<file path="src/rtl/stage_mem_sram.sv">
// MEM stage: runs LDR/STR as two 16-bit accesses to a single-port SRAM,
// freezes the upstream pipeline while an access is in flight, and holds the MEM/WB register.
module stage_mem_sram #(
   parameter int          WAIT_CYCLES = 3,
   parameter logic [31:0] BASE_ADDR   = 32'd1024,
   parameter int          SRAM_AW     = 18
) (
   input  logic               clk,
   input  logic               rst,
   input  logic               wbEnIn,
   input  logic               memREnIn,
   input  logic               memWEnIn,
   input  logic [31:0]        aluResIn,
   input  logic [31:0]        valRmIn,
   input  logic [3:0]         destIn,
   output logic               freeze,
   output logic               wbEnOut,
   output logic               memREnOut,
   output logic [31:0]        aluResOut,
   output logic [31:0]        memResOut,
   output logic [3:0]         destOut,
   output logic [SRAM_AW-1:0] sram_addr,
   output logic [15:0]        sram_dq_out,
   input  logic [15:0]        sram_dq_in,
   output logic               sram_dq_oe,
   output logic               sram_we_n
);

   localparam int CW = (WAIT_CYCLES > 1) ? $clog2(WAIT_CYCLES) : 1;

   typedef enum logic [2:0] {IDLE, RD_LO, RD_HI, WR_LO, WR_HI, DONE} state_t;

   state_t              state_q, state_d;
   logic [CW-1:0]       cnt_q, cnt_d;
   logic [15:0]         rd_lo_q, rd_lo_d, rd_hi_q, rd_hi_d;
   logic [SRAM_AW-1:0]  addr_q, addr_d;
   logic [15:0]         dq_q, dq_d;
   logic                we_n_q, we_n_d, oe_q, oe_d;
   logic                wb_q, wb_d, mr_q, mr_d;
   logic [31:0]         alu_q, alu_d, res_q, res_d;
   logic [3:0]          dest_q, dest_d;
   logic [31:0]         off;
   logic [SRAM_AW-2:0]  word;
   logic                last;
   logic                unused_ok;

   assign off       = aluResIn - BASE_ADDR;
   assign word      = off[SRAM_AW:2];
   assign unused_ok = ^{off[31:SRAM_AW+1], off[1:0]};
   assign last      = (cnt_q == CW'(WAIT_CYCLES - 1));
   assign freeze    = ((state_q == IDLE) && (memREnIn || memWEnIn)) ||
                      ((state_q != IDLE) && (state_q != DONE));

   always_comb begin
      state_d = state_q;
      cnt_d   = cnt_q;
      rd_lo_d = rd_lo_q;
      rd_hi_d = rd_hi_q;
      case (state_q)
         IDLE: begin
            cnt_d = '0;
            if (memREnIn)      state_d = RD_LO;
            else if (memWEnIn) state_d = WR_LO;
         end
         RD_LO, RD_HI, WR_LO, WR_HI: begin
            cnt_d = cnt_q + CW'(1);
            if (last) begin
               cnt_d = '0;
               case (state_q)
                  RD_LO: begin state_d = RD_HI; rd_lo_d = sram_dq_in; end
                  RD_HI: begin state_d = DONE;  rd_hi_d = sram_dq_in; end
                  WR_LO: state_d = WR_HI;
                  default: state_d = DONE;
               endcase
            end
         end
         DONE:    state_d = IDLE;
         default: state_d = IDLE;
      endcase

      // SRAM pins are registered from the next state so they line up with state_q.
      addr_d = '0;
      dq_d   = '0;
      we_n_d = 1'b1;
      oe_d   = 1'b0;
      case (state_d)
         RD_LO: addr_d = {word, 1'b0};
         RD_HI: addr_d = {word, 1'b1};
         WR_LO: begin addr_d = {word, 1'b0}; dq_d = valRmIn[15:0];  we_n_d = 1'b0; oe_d = 1'b1; end
         WR_HI: begin addr_d = {word, 1'b1}; dq_d = valRmIn[31:16]; we_n_d = 1'b0; oe_d = 1'b1; end
         default: ;
      endcase

      wb_d   = 1'b0;
      mr_d   = 1'b0;
      alu_d  = alu_q;
      res_d  = res_q;
      dest_d = dest_q;
      if (!freeze) begin
         wb_d   = wbEnIn;
         mr_d   = memREnIn;
         alu_d  = aluResIn;
         dest_d = destIn;
         if (memREnIn) res_d = {rd_hi_q, rd_lo_q};
      end
   end

   always_ff @(posedge clk) begin
      if (!rst) begin
         state_q <= IDLE;
         cnt_q   <= '0;
         rd_lo_q <= '0;
         rd_hi_q <= '0;
         addr_q  <= '0;
         dq_q    <= '0;
         we_n_q  <= 1'b1;
         oe_q    <= 1'b0;
         wb_q    <= 1'b0;
         mr_q    <= 1'b0;
         alu_q   <= '0;
         res_q   <= '0;
         dest_q  <= '0;
      end else begin
         state_q <= state_d;
         cnt_q   <= cnt_d;
         rd_lo_q <= rd_lo_d;
         rd_hi_q <= rd_hi_d;
         addr_q  <= addr_d;
         dq_q    <= dq_d;
         we_n_q  <= we_n_d;
         oe_q    <= oe_d;
         wb_q    <= wb_d;
         mr_q    <= mr_d;
         alu_q   <= alu_d;
         res_q   <= res_d;
         dest_q  <= dest_d;
      end
   end

   assign sram_addr   = addr_q;
   assign sram_dq_out = dq_q;
   assign sram_we_n   = we_n_q;
   assign sram_dq_oe  = oe_q;
   assign wbEnOut     = wb_q;
   assign memREnOut   = mr_q;
   assign aluResOut   = alu_q;
   assign memResOut   = res_q;
   assign destOut     = dest_q;

endmodule

</file>
<file path="config.mk">
export PLATFORM = ihp-sg13g2
export DESIGN_NAME = stage_mem_sram
export DESIGN_NICKNAME = d
export VERILOG_FILES = /design/src/rtl/stage_mem_sram.sv
export SDC_FILE = /design/constraint.sdc
export NUM_CORES = 1
export LEC_CHECK = 0
export BUFFER_PORTS_ARGS = -buffer_cell sg13g2_buf_2
export CORE_MARGIN = 20
export CORE_UTILIZATION = 50
export DETAILED_ROUTE_END_ITERATION = 6
export PLACE_DENSITY_LB_ADDON = 0.2
export SLEW_MARGIN = 40
export SYNTH_ARGS = -nofsm -noshare
export SYNTH_HDL_FRONTEND = slang
export SYNTH_SLANG_ARGS = --single-unit
export TNS_END_PERCENT = 10
</file>
<file path="constraint.sdc">
create_clock -name clk -period 1.53 [get_ports clk]
set_clock_uncertainty 0.05 [all_clocks]
set_input_delay 0 -clock clk [delete_from_list [all_inputs] [get_ports clk]]
set_output_delay 0 -clock clk [all_outputs]
set_load 0.005 [all_outputs]
</file>
* Yosys cells after proc, flatten, opt, wreduce, memory -nomap -nowiden
Cells that the tools add are included.
** Storage, ports and cells
- Input port bits :: 89
- Register bits after elaboration :: 143
- Logic and storage cells :: 53
- Output and inout port bits :: 107
** Operators by class
- Reductions and logical operators :: 15
- Equal/unequal tests :: 10
- Bitwise operators :: 2
- Add/subtract/negate cells :: 2
- Muxes and demuxes :: 11
** Operator list (count)
- one-hot mux 18 bit (2 select lines) :: 1
- one-hot mux 16 bit (2 select lines) :: 1
- subtractor 19 x 11 -> 19 bit (second input constant) :: 1
- equality test 3 x 2 -> 1 bit (second input constant) :: 4
- one-hot mux 3 bit (2 select lines) :: 2
- two-way mux 3 bit :: 3
- OR reduction 2 bit :: 4
- equality test 3 x 1 -> 1 bit (second input constant) :: 2
- equality test 3 bit (second input constant) :: 2
- AND reduction 3 bit :: 2
- one-hot mux 2 bit (2 select lines) :: 1
- OR reduction 4 bit :: 1
- zero test 3 bit :: 1
- != test 3 bit (second input constant) :: 1
- nonzero test 3 bit :: 1
- adder 2 x 1 -> 2 bit (second input constant) :: 1
- equality test 2 bit (second input constant) :: 1
- logical AND 1 bit :: 2
- logical OR 1 bit :: 2
- two-way mux 1 bit :: 2
- two-way mux 2 bit :: 1
- inverter 1 bit :: 2
- AND reduction 2 bit :: 1
- nonzero test 2 bit :: 1

* Longest topological paths before layout
Gate-level depths: netlist of run 1.
- Word-level depth :: 7
- Mapped depth :: 9
- Depth with buffers taken out :: 5

* Worst setup path after synthesis of run 1
Ideal clock, no wire load.
- Kind :: reg-to-reg
- Start :: register state_q[0]
- End :: register alu_q[25], in the netlist aluResOut[25]
- Buffers on the path :: 4
- Period minus slack after synthesis :: 1.064 ns
- Cell stages (with the launch flop) :: 10
- Slack :: 0.466 ns
- Arrival :: 0.888 ns
- Setup time :: 0.126 ns
- Required time :: 1.354 ns
- Cell sequence :: dfrbpq_1 > buf_8 > nor4_1 > a21oi_1 > buf_4 > nor2_2 > buf_8 > buf_8 > nand2_1 > a21oi_1
** Between the ends
- Cells in the longest elaborated chain, start to end :: 3
- Elaborated cells between the ends (all ways) :: 6
- Those cells by class :: 1 x eq/ne; 5 x reduce/logical
** RTL lines
- start: declaration :: RTL line 33 : state_t state_q, state_d;
- start signal: assignment :: RTL line 124 : state_q <= state_d;
- != test 3 bit, or another cell as far along :: RTL line 52 : ((state_q != IDLE) && (state_q != DONE));
- logical AND 1 bit, on equally long branches :: RTL line 52, 51
- logical OR 1 bit (*) :: RTL line 51 : assign freeze = ((state_q == IDLE) && (memREnIn || memWEnIn)) ||
- end signal: assignment :: RTL line 134 : alu_q <= alu_d;
- end: declaration :: RTL line 40 : logic [31:0] alu_q, alu_d, res_q, res_d;
Mark *: on every way between the ends. The rest lies on a longest branch, timed or not.
A chain may end at the register's enable or synchronous reset.

* Worst setup path after layout of run 1
- Start :: register state_q[0]
- End :: output freeze
** Between the ends
- Cells in the longest elaborated chain, start to end :: 3
- Elaborated cells between the ends (all ways) :: 6
- Those cells by class :: 1 x eq/ne; 5 x reduce/logical
** RTL lines
- != test 3 bit, or another cell as far along :: RTL line 52
- logical AND 1 bit, on equally long branches :: RTL line 52, 51
- logical OR 1 bit (*) :: RTL line 51
- end: declaration :: RTL line 16 : output logic freeze,
Marked as above.

==> impl_metrics.json, run 1 <==
{
  "dr.pass1.iters": 5,
  "final_nets": 1243,
  "power_switching_mw": 1.75,
  "synthTopCellsByArea": "dfrbpq_1 (62%), a21oi_1 (8.6%), nand2_1 (7.8%), nand2b_1 (5.4%), o21ai_1 (4.6%)",
  "port_buffers": 195,
  "critical_path_class": "register to output pin",
  "worst_slew_pin_slew_ns": 0.332,
  "clk_pin_slew_ns": 0.02,
  "taps": 0,
  "power_leakage_nw": 445,
  "core_region_area_mm2": 0.0221,
  "cts_buffer_depth": 3,
  "ant_nets": 0,
  "via_per_inst": 5.16,
  "ys.flop_type": "dfrbpq_1",
  "setup_tns_ns": 0,
  "setup_violations": 0,
  "gp_congestion": 0.586,
  "power.density_mw_per_mm2": 599,
  "cts.sinks": 143,
  "vdd.ir_drop.worst_v": 0.00743,
  "cp_top_family": "simple AND/OR/NAND/NOR gates",
  "final_util_pct": 78.7,
  "chipHeight_um": 190,
  "rows": 39,
  "p_comb_share_pct": 6.4,
  "drive_gt1_share_pct": 22.5,
  "required_ns": 1.48,
  "switching_share_pct": 16.8,
  "die-area_mm2": 0.0363,
  "cp_cell_sequence": "nor4_1, a21oi_1, nor2_2, buf_1, inv_1, buf_2",
  "grt_pass1_wl_um": 43700,
  "worstPathMaxFanout": 8,
  "fin_total_pwr_mw": 10.4,
  "hp-start": "aluResIn[4]",
  "final_max_slew_viol_count": 0,
  "slew_headroom_pct": 86.8,
  "mostFrequentLayoutCells": "buf_2 (202), dfrbpq_1 (143), tiehi (143), nand2_1 (122), a21oi_1 (107)",
  "layout-area-overhead-vs-synth_pct": 53.9,
  "yosys.cell_types.count": 31,
  "dr_wl_metal4_um": 796,
  "cts_tree": "done",
  "antenna_found_initial": 0,
  "violations": "max-fanout violations",
  "start_kind": "register",
  "place_inst": 1005,
  "synth_top_area_share_pct": 61.9,
  "syn_area_mm2": 0.0113,
  "dp_slack_ns": 0.117,
  "crit_arrival_ns": 1.39,
  "synth_largest_area_cell": "dfrbpq_1",
  "critical_path.max_stage_delay_ns": 0.21,
  "hpwlAfterDp_um": 18900,
  "postSynthAreaPerCell_um2": 17.9,
  "layoutNonFillerInstCount": 1167,
  "crit_start": "state_q[0]$_SDFF_PN0_",
  "grt_overflow": 0,
  "period_minus_slack_ns": 1.44,
  "status": "finished with violations",
  "cts_htree_levels": 5,
  "wl_per_cell_um": 25.0,
  "drc": 0,
  "ys_ff_latch": 143,
  "place_area_mm2": 0.0143,
  "min_path_type": "primary input to register",
  "routed-via-count": 6022,
  "pin_count": 196,
  "clockPowerShare_pct": 43.1,
  "r2r-start": "cnt_q[1]$_SDFFE_PN0P_",
  "yosys_warnings": 1,
  "slowest_stage": "nor2_2",
  "maxCapViolCount": 0,
  "drv_fanout": 1,
  "crit_buf_inv": 3,
  "antennaDiodeCount": 0,
  "cp-end-kind": "output pin",
  "grt_max_degree": 17,
  "drt_iter0_drc": 448,
  "cts_buffers": 49,
  "cts-root-buf": "buf_8",
  "period_share_pct": 94.3,
  "pwr-share-seq_pct": 50.4,
  "final_area_mm2": 0.0174,
  "rsz0062_at_grt": "true",
  "final_common_cell": "buf_2",
  "fmax_mhz": 693,
  "p_int_mw": 8.69,
  "wl_metal3_um": 11400,
  "grt_pass1_vias": 6114,
  "die_w_um": 190,
  "grtUsageTotal_pct": 10.6,
  "insertion_delay_ns": 0.36,
  "layout_setup_ws_ns": 0.0867,
  "drt_wl_total_um": 29200,
  "metal2_length_um": 17000,
  "yosysSeqAreaShare_pct": 61.9,
  "postSynthCellCount": 634,
  "initial_core_util_pct": 51.1,
  "fin_hold_ws_ns": 0.119,
  "hold_viol": 0
}
layout make-up:
type,count,area [um^2]
Sequential cell,143,7010
Tie cell,143,1040
Inverter,21,114
Clock buffer,49,1500
Fill cell,880,4720
Multi-Input combinational cell,422,3710
Clock inverter,15,81.6
Timing Repair Buffer,374,3970
cells by family (layout without fill, tap and decap cells):
group | count (synthesis) | after routing | synth area share [%]
compound gates | 172 | 172 | 14.0
mux | 1 | 1 | 0.160
other cells | 1 | 143 | 0.0641
buf+inv | 68 | 459 | 5.30
simple gates | 242 | 242 | 17.7
flops | 143 | 143 | 61.9
xor+xnor | 7 | 7 | 0.897
layer usage:
layer   GRT usage (%)  share of wire, %  vias to the layer above
Metal5              0                 0                        -
Metal3           14.5                39                      141
Metal2           29.8                58                     2769
Metal1              -                 -                     3112
Metal4          0.111               2.7                        0
power by group through the flow:
stage                     Combinational [mW]  Clock, mW  Sequential [mW]
final                                  0.670       4.51             5.27
after CTS                              0.636       4.52             5.26
after global routing                   0.732       4.73             5.27
after global placement                 0.488          0             5.30
after floorplan                        0.256          0             5.30
after detailed placement               0.491          0             5.30
final timing paths:
| kind | slack, ns | cells after the start | endpoint |
|---|---|---|---|
| worst min register to register | 0.24 | 2 | memResOut[19]$_SDFFE_PN0P_ |
| worst max register to register | 0.11 | 7 | sram_dq_out[3]$_SDFF_PN0_ |
| worst min-delay path | 0.12 | 3 | sram_addr[3]$_SDFF_PN0_ |
| worst max-delay path | 0.09 | 6 | freeze |
state kept, by name (all words and copies together) (netlist names):
name         flops
aluResOut       32
cnt_q            2
destOut          4
memREnOut        1
memResOut       32
rd_hi_q         16
rd_lo_q         16
sram_addr       18
sram_dq_oe       1
sram_dq_out     16
sram_we_n        1
state_q          3
wbEnOut          1
worst min-delay path: cells and delay by family:
kind	cells	cell delay, ns
simple gates	1	0.06
buf+inv	2	0.44
synthesized netlist by cell type, drive strengths merged (4+ instances only):
library cell and count:
a21oi 109, and2 11, buf 47, dfrbpq 143
inv 21, nand2 122, nand2b 67, nand3 4
nor2 21, nor2b 4, o21ai 58, xnor2 4
timing repair:
item,in CTS,in global routing
endpoints found under the hold margin,107,0
hold buffers,92,0
setup buffers,0,6
resized for setup,0,1
setup endpoints to repair,0,12
Note: power is estimated with default switching activity, not from simulation.
==> run 2: changes to the inputs <==
--- a/config.mk
+++ b/config.mk
@@ -6,8 +6,9 @@
 export NUM_CORES = 1
 export LEC_CHECK = 0
 export BUFFER_PORTS_ARGS = -buffer_cell sg13g2_buf_2
+export CORE_ASPECT_RATIO = 0.9
 export CORE_MARGIN = 20
-export CORE_UTILIZATION = 50
+export CORE_UTILIZATION = 40
 export DETAILED_ROUTE_END_ITERATION = 6
 export PLACE_DENSITY_LB_ADDON = 0.2
 export SLEW_MARGIN = 40
==> run 2 against run 1 <==
Effect of this change:
- the run still ends with max-fanout violations unresolved
- critical path depth rose by 1
- global-route usage fell by 2.4 points
- worst setup slack got worse by 0.0023 ns
- clock power barely moved
- non-clock buffer count fell by 15
- sequential share of layout area rose by 0.25 points
- flip-flop and latch count did not move
- first-iteration DRC count fell by 49%
- via count fell by 6.5%
- critical path type is now register to register
- largest power group unchanged
==> impl_metrics.json, run 2 (synthesis results as in run 1) <==
{
  "core_region_area_mm2": 0.0275,
  "die-area_mm2": 0.0434,
  "ant_nets": 0,
  "r2r-start": "cnt_q[0]$_SDFFE_PN0P_",
  "rows": 41,
  "cts_buffers": 49,
  "drive_gt1_share_pct": 22.8,
  "grt_pass1_wl_um": 40900,
  "cts_htree_levels": 5,
  "drv_fanout": 1,
  "layout-area-overhead-vs-synth_pct": 52.9,
  "grtUsageTotal_pct": 8.24,
  "taps": 0,
  "status": "finished with violations",
  "slew_headroom_pct": 90.5,
  "grt_max_degree": 17,
  "drt_iter0_drc": 228,
  "crit_start": "cnt_q[0]$_SDFFE_PN0P_",
  "grt_pass1_vias": 5918,
  "fin_total_pwr_mw": 10.4,
  "min_path_type": "primary input to register",
  "layout_setup_ws_ns": 0.0844,
  "antenna_found_initial": 0,
  "cts.sinks": 143,
  "insertion_delay_ns": 0.36,
  "cp_common_cell": "a21oi_1",
  "hpwlAfterDp_um": 19800,
  "antennaDiodeCount": 0,
  "routed-via-count": 5631,
  "cts-root-buf": "buf_8",
  "chipHeight_um": 200,
  "cts_tree": "done",
  "port_buffers": 195,
  "fill_cells": 1402,
  "initial_core_util_pct": 41.3,
  "mostFrequentLayoutCells": "buf_2 (201), dfrbpq_1 (143), tiehi (143), nand2_1 (122), a21oi_1 (106)",
  "critical_path_class": "register to register",
  "drt_wl_total_um": 27100,
  "period_share_pct": 94.5,
  "drc": 0,
  "vdd.ir_drop.worst_v": 0.0182,
  "die_w_um": 217,
  "fmax_mhz": 692,
  "rrSetupSlack_ns": 0.08,
  "dp_slack_ns": 0.137,
  "rsz0062_at_grt": "true",
  "grt_overflow": 0,
  "setup_tns_ns": 0,
  "gp_congestion": 0.584,
  "worst_slew_pin_slew_ns": 0.237,
  "power_leakage_nw": 762,
  "period_minus_slack_ns": 1.45,
  "cp-end-kind": "register",
  "fin_hold_ws_ns": 0.119,
  "hold_viol": 0,
  "critical_path.max_stage_delay_ns": 0.38,
  "slowest_stage": "dlygate4sd3_1",
  "hp-start": "aluResIn[3]",
  "start_kind": "register",
  "final_common_cell": "buf_2",
  "cts_setup_buffers": 0,
  "final_max_slew_viol_count": 0,
  "via_per_inst": 4.89,
  "wl_per_cell_um": 23.5,
  "final_nets": 1228,
  "pin_count": 196,
  "crit_arrival_ns": 1.64,
  "clk_pin_slew_ns": 0.03,
  "violations": "max-fanout violations",
  "cts_buffer_depth": 3,
  "dr.pass1.iters": 4,
  "required_ns": 1.73,
  "cp_cell_sequence": "nand2b_2, buf_1, a21oi_1, nor2_1, nor2_2, a21oi_1, dlygate4sd3_1",
  "setup_violations": 0,
  "power.density_mw_per_mm2": 600,
  "maxCapViolCount": 0,
  "worstPathMaxFanout": 6
}
run 2: cell count changes in the layout (fill, tap and decap cells not counted):
cell      before  now
nand2b_1      67   66
a21oi_2        2    3
nand2b_2       0    1
buf_2        202  201
a21oi_1      107  106
buf_1         76   63
buf_4          1    0
run 2: final cells by class:
| class | instances | area [um^2] | area share [%] |
|---|---|---|---|
| clock buffers | 49 | 1500 | 8.69 |
| clock inverters | 15 | 81.6 | 0.471 |
| inverters | 21 | 114 | 0.660 |
| multi-input cells | 422 | 3720 | 21.5 |
| flip-flops and latches | 143 | 7010 | 40.5 |
| tie cells | 143 | 1040 | 5.99 |
| repair buffers | 359 | 3850 | 22.3 |
run 2: critical path: cells and delay by family (launching register included):
family	cells	cell delay, ns
flops	1	0.21
simple gates	3	0.38
buf+inv	2	0.52
compound gates	2	0.16
run 2: stage by stage:
stage / util, % / instances / instance area, um^2
global placement: 51.8 / 996 / 14200
detailed placement: 51.8 / 996 / 14200
CTS: 63.0 / 1152 / 17300
global route: 63.1 / 1152 / 17300
floorplan: - / 776 / 12400
finish: 63.1 / 1152 / 17300
run 2: path summary, 6_finish.rpt:
| path | end | cells after the start |
|---|---|---|
| worst min register to register | memResOut[2]$_SDFFE_PN0P_ | 2 |
| worst max register to register | sram_addr[14]$_SDFF_PN0_ | 7 |
| worst max-delay path | sram_addr[14]$_SDFF_PN0_ | 7 |
| worst min-delay path | sram_addr[2]$_SDFF_PN0_ | 3 |
run 2: metal layers:
layer | wire, um | vias to the layer above | part of all wire [%] | track usage [%]
Metal5 | 0 | - | 0 | 0
Metal4 | 291 | 0 | 1.1 | 0.134
Metal3 | 10700 | 48 | 40 | 12.2
Metal2 | 16100 | 2509 | 59 | 21.9
Metal1 | - | 3074 | - | -
run 2: where the power goes:
group          total, mW  switching (mW)  internal (mW)
logic              0.650           0.315          0.335
registers           5.26          0.0361           5.23
clock network       4.48            1.36           3.12
run 2: what timing repair did:
action / 4_1_cts / 5_1_grt
resized for setup: 0 / 3
hold buffers: 92 / 0
endpoints found under the hold margin: 108 / 0
endpoints found under the setup margin: 0 / 4
==> run 3: changes to the inputs <==
--- a/config.mk
+++ b/config.mk
@@ -8,7 +8,7 @@
 export BUFFER_PORTS_ARGS = -buffer_cell sg13g2_buf_2
 export CORE_ASPECT_RATIO = 0.9
 export CORE_MARGIN = 20
-export CORE_UTILIZATION = 40
+export CORE_UTILIZATION = 28
 export DETAILED_ROUTE_END_ITERATION = 6
 export PLACE_DENSITY_LB_ADDON = 0.2
 export SLEW_MARGIN = 40
==> run 3 against run 2 <==
Effect of this change:
- the flow still finishes with violations (max-fanout violations)
- fmax rose by 2.9%
- design area is 0.37% higher
- flip-flop and latch count unchanged
- first-iteration DRC count up 1.3%
- count of clock-buffer cells in the layout stayed put
- register-to-register slack better by 0.04 ns
- critical path depth stayed put
- non-clock buffer count rose by 5
==> impl_metrics.json, run 3 (synthesis results as in run 1) <==
{
  "crit_arrival_ns": 1.60,
  "drt_iter0_drc": 231,
  "crit_buf_inv": 2,
  "grtUsageTotal_pct": 6.31,
  "ant_nets": 0,
  "critical_path_class": "register to register",
  "routed-via-count": 5576,
  "cts.sinks": 143,
  "final_nets": 1233,
  "antennaDiodeCount": 0,
  "drc": 0,
  "grt_pass1_wl_um": 41900,
  "place_inst": 998,
  "metal3_usage_pct": 10.4,
  "required_ns": 1.72,
  "period_minus_slack_ns": 1.41,
  "cts-root-buf": "buf_8",
  "worstPathMaxFanout": 8,
  "drt_wl_total_um": 27800,
  "critical_path.max_stage_delay_ns": 0.38,
  "antenna_found_initial": 0,
  "vdd.ir_drop.worst_v": 0.00980,
  "die_w_um": 252,
  "metal2_length_um": 15100,
  "drv_fanout": 1,
  "rows": 49,
  "cp_top_family": "buffers and inverters",
  "layoutNonFillerInstCount": 1157,
  "layout-area-overhead-vs-synth_pct": 53.5,
  "grt_max_degree": 17,
  "hold_viol": 0,
  "fin_total_pwr_mw": 10.4,
  "insertion_delay_ns": 0.37,
  "start_kind": "register",
  "initial_core_util_pct": 28.9,
  "period_share_pct": 91.9,
  "cp_cell_sequence": "nor4_1, a21oi_1, nor2_2, buf_8, nand2_1, dlygate4sd3_1, a21oi_1",
  "core_region_area_mm2": 0.0392,
  "maxCapViolCount": 0,
  "power_leakage_nw": 1480,
  "status": "finished with violations",
  "dp_slack_ns": 0.172,
  "slew_headroom_pct": 89.4,
  "min_path_type": "primary input to register",
  "clk_pin_slew_ns": 0.03,
  "via_per_inst": 4.82,
  "cts_buffers": 49,
  "dr.pass1.iters": 4,
  "grt_pass1_vias": 6019,
  "grt_overflow": 0,
  "cts_tree": "done",
  "violations": "max-fanout violations",
  "gr-max-usage-layer": "Metal2",
  "setup_violations": 0,
  "use_metal4_pct": 0,
  "cts_htree_levels": 5,
  "die-area_mm2": 0.0582,
  "final_max_slew_viol_count": 0,
  "slowest_stage": "dlygate4sd3_1",
  "hpwlAfterDp_um": 21300,
  "taps": 0,
  "global_route.usage.metal2_pct": 15.2,
  "cp-end-kind": "register",
  "cp_common_cell": "a21oi_1",
  "final_util_pct": 44.3,
  "gp_congestion": 0.522,
  "worst_slew_pin_slew_ns": 0.266,
  "cts_resized": 0,
  "layout_setup_ws_ns": 0.125,
  "wl_metal3_um": 12500,
  "chipHeight_um": 231,
  "pin_count": 196,
  "setup_tns_ns": 0,
  "drive_gt1_share_pct": 22.5,
  "final_common_cell": "buf_2",
  "fmax_mhz": 712,
  "port_buffers": 195,
  "mostFrequentLayoutCells": "buf_2 (196), dfrbpq_1 (143), tiehi (143), nand2_1 (122), a21oi_1 (107)",
  "dr_wl_metal4_um": 200,
  "cts_buffer_depth": 3,
  "wl_per_cell_um": 24.1,
  "power.density_mw_per_mm2": 599,
  "rsz0062_at_grt": "false"
}
-- run 3: changes by cell type in the layout (fill, tap and decap cells not counted), sizes merged --
| cell | before | now |
|---|---|---|
| buf | 316 | 321 |
-- run 3: what timing repair did --
action,CTS,global route
endpoints found under the setup margin,0,2
hold buffers,92,0
endpoints found under the hold margin,107,0
setup buffers,0,3
-- run 3: layout make-up --
cell class / count / area (um^2)
clock buffers: 49 / 1500
clock inverters: 15 / 81.6
fillers: 2371 / 21800
inverters: 21 / 114
multi-input cells: 422 / 3710
flip-flops and latches: 143 / 7010
tie cells: 143 / 1040
repair buffers: 364 / 3930
-- run 3: power by group --
| part | switching [mW] | internal [mW] |
|---|---|---|
| Combinational | 0.318 | 0.345 |
| Sequential | 0.0371 | 5.23 |
| Clock | 1.36 | 3.13 |
| Total | 1.71 | 8.70 |
-- run 3: final timing paths --
kind / startpoint / to / slack [ns] / cells after the start
setup / recovery: state_q[2]$_SDFF_PN0_ / aluResOut[13]$_SDFFE_PN0N_ / 0.12 / 7
hold / removal: aluResIn[6] / sram_addr[5]$_SDFF_PN0_ / 0.12 / 3
setup reg to reg: state_q[2]$_SDFF_PN0_ / aluResOut[13]$_SDFFE_PN0N_ / 0.12 / 7
hold reg to reg: rd_hi_q[2]$_SDFFE_PN0P_ / memResOut[18]$_SDFFE_PN0P_ / 0.24 / 2
-- run 3: metal layers --
metal   share of wire [%]  up-vias
Metal2                 54     2431
Metal1                  -     3097
Metal3                 45       48
Metal4               0.72        0
Metal5                  0        -
-- run 3: stage by stage --
stage / area, um^2 / hold WS (ns)
CTS: 17300 / 0.0876
global placement: 14300 / 0.109
finish: 17400 / 0.116
floorplan: 12400 / 0.0365
detailed placement: 14300 / 0.109
global route: 17400 / 0.0943
-- run 3: worst register-to-register path, stage delays in order (launching register included) --
cell	delay [ns]
dfrbpq_1	0.24
nor4_1	0.18
a21oi_1	0.08
nor2_2	0.13
buf_8	0.11
nand2_1	0.05
dlygate4sd3_1	0.38
a21oi_1	0.07
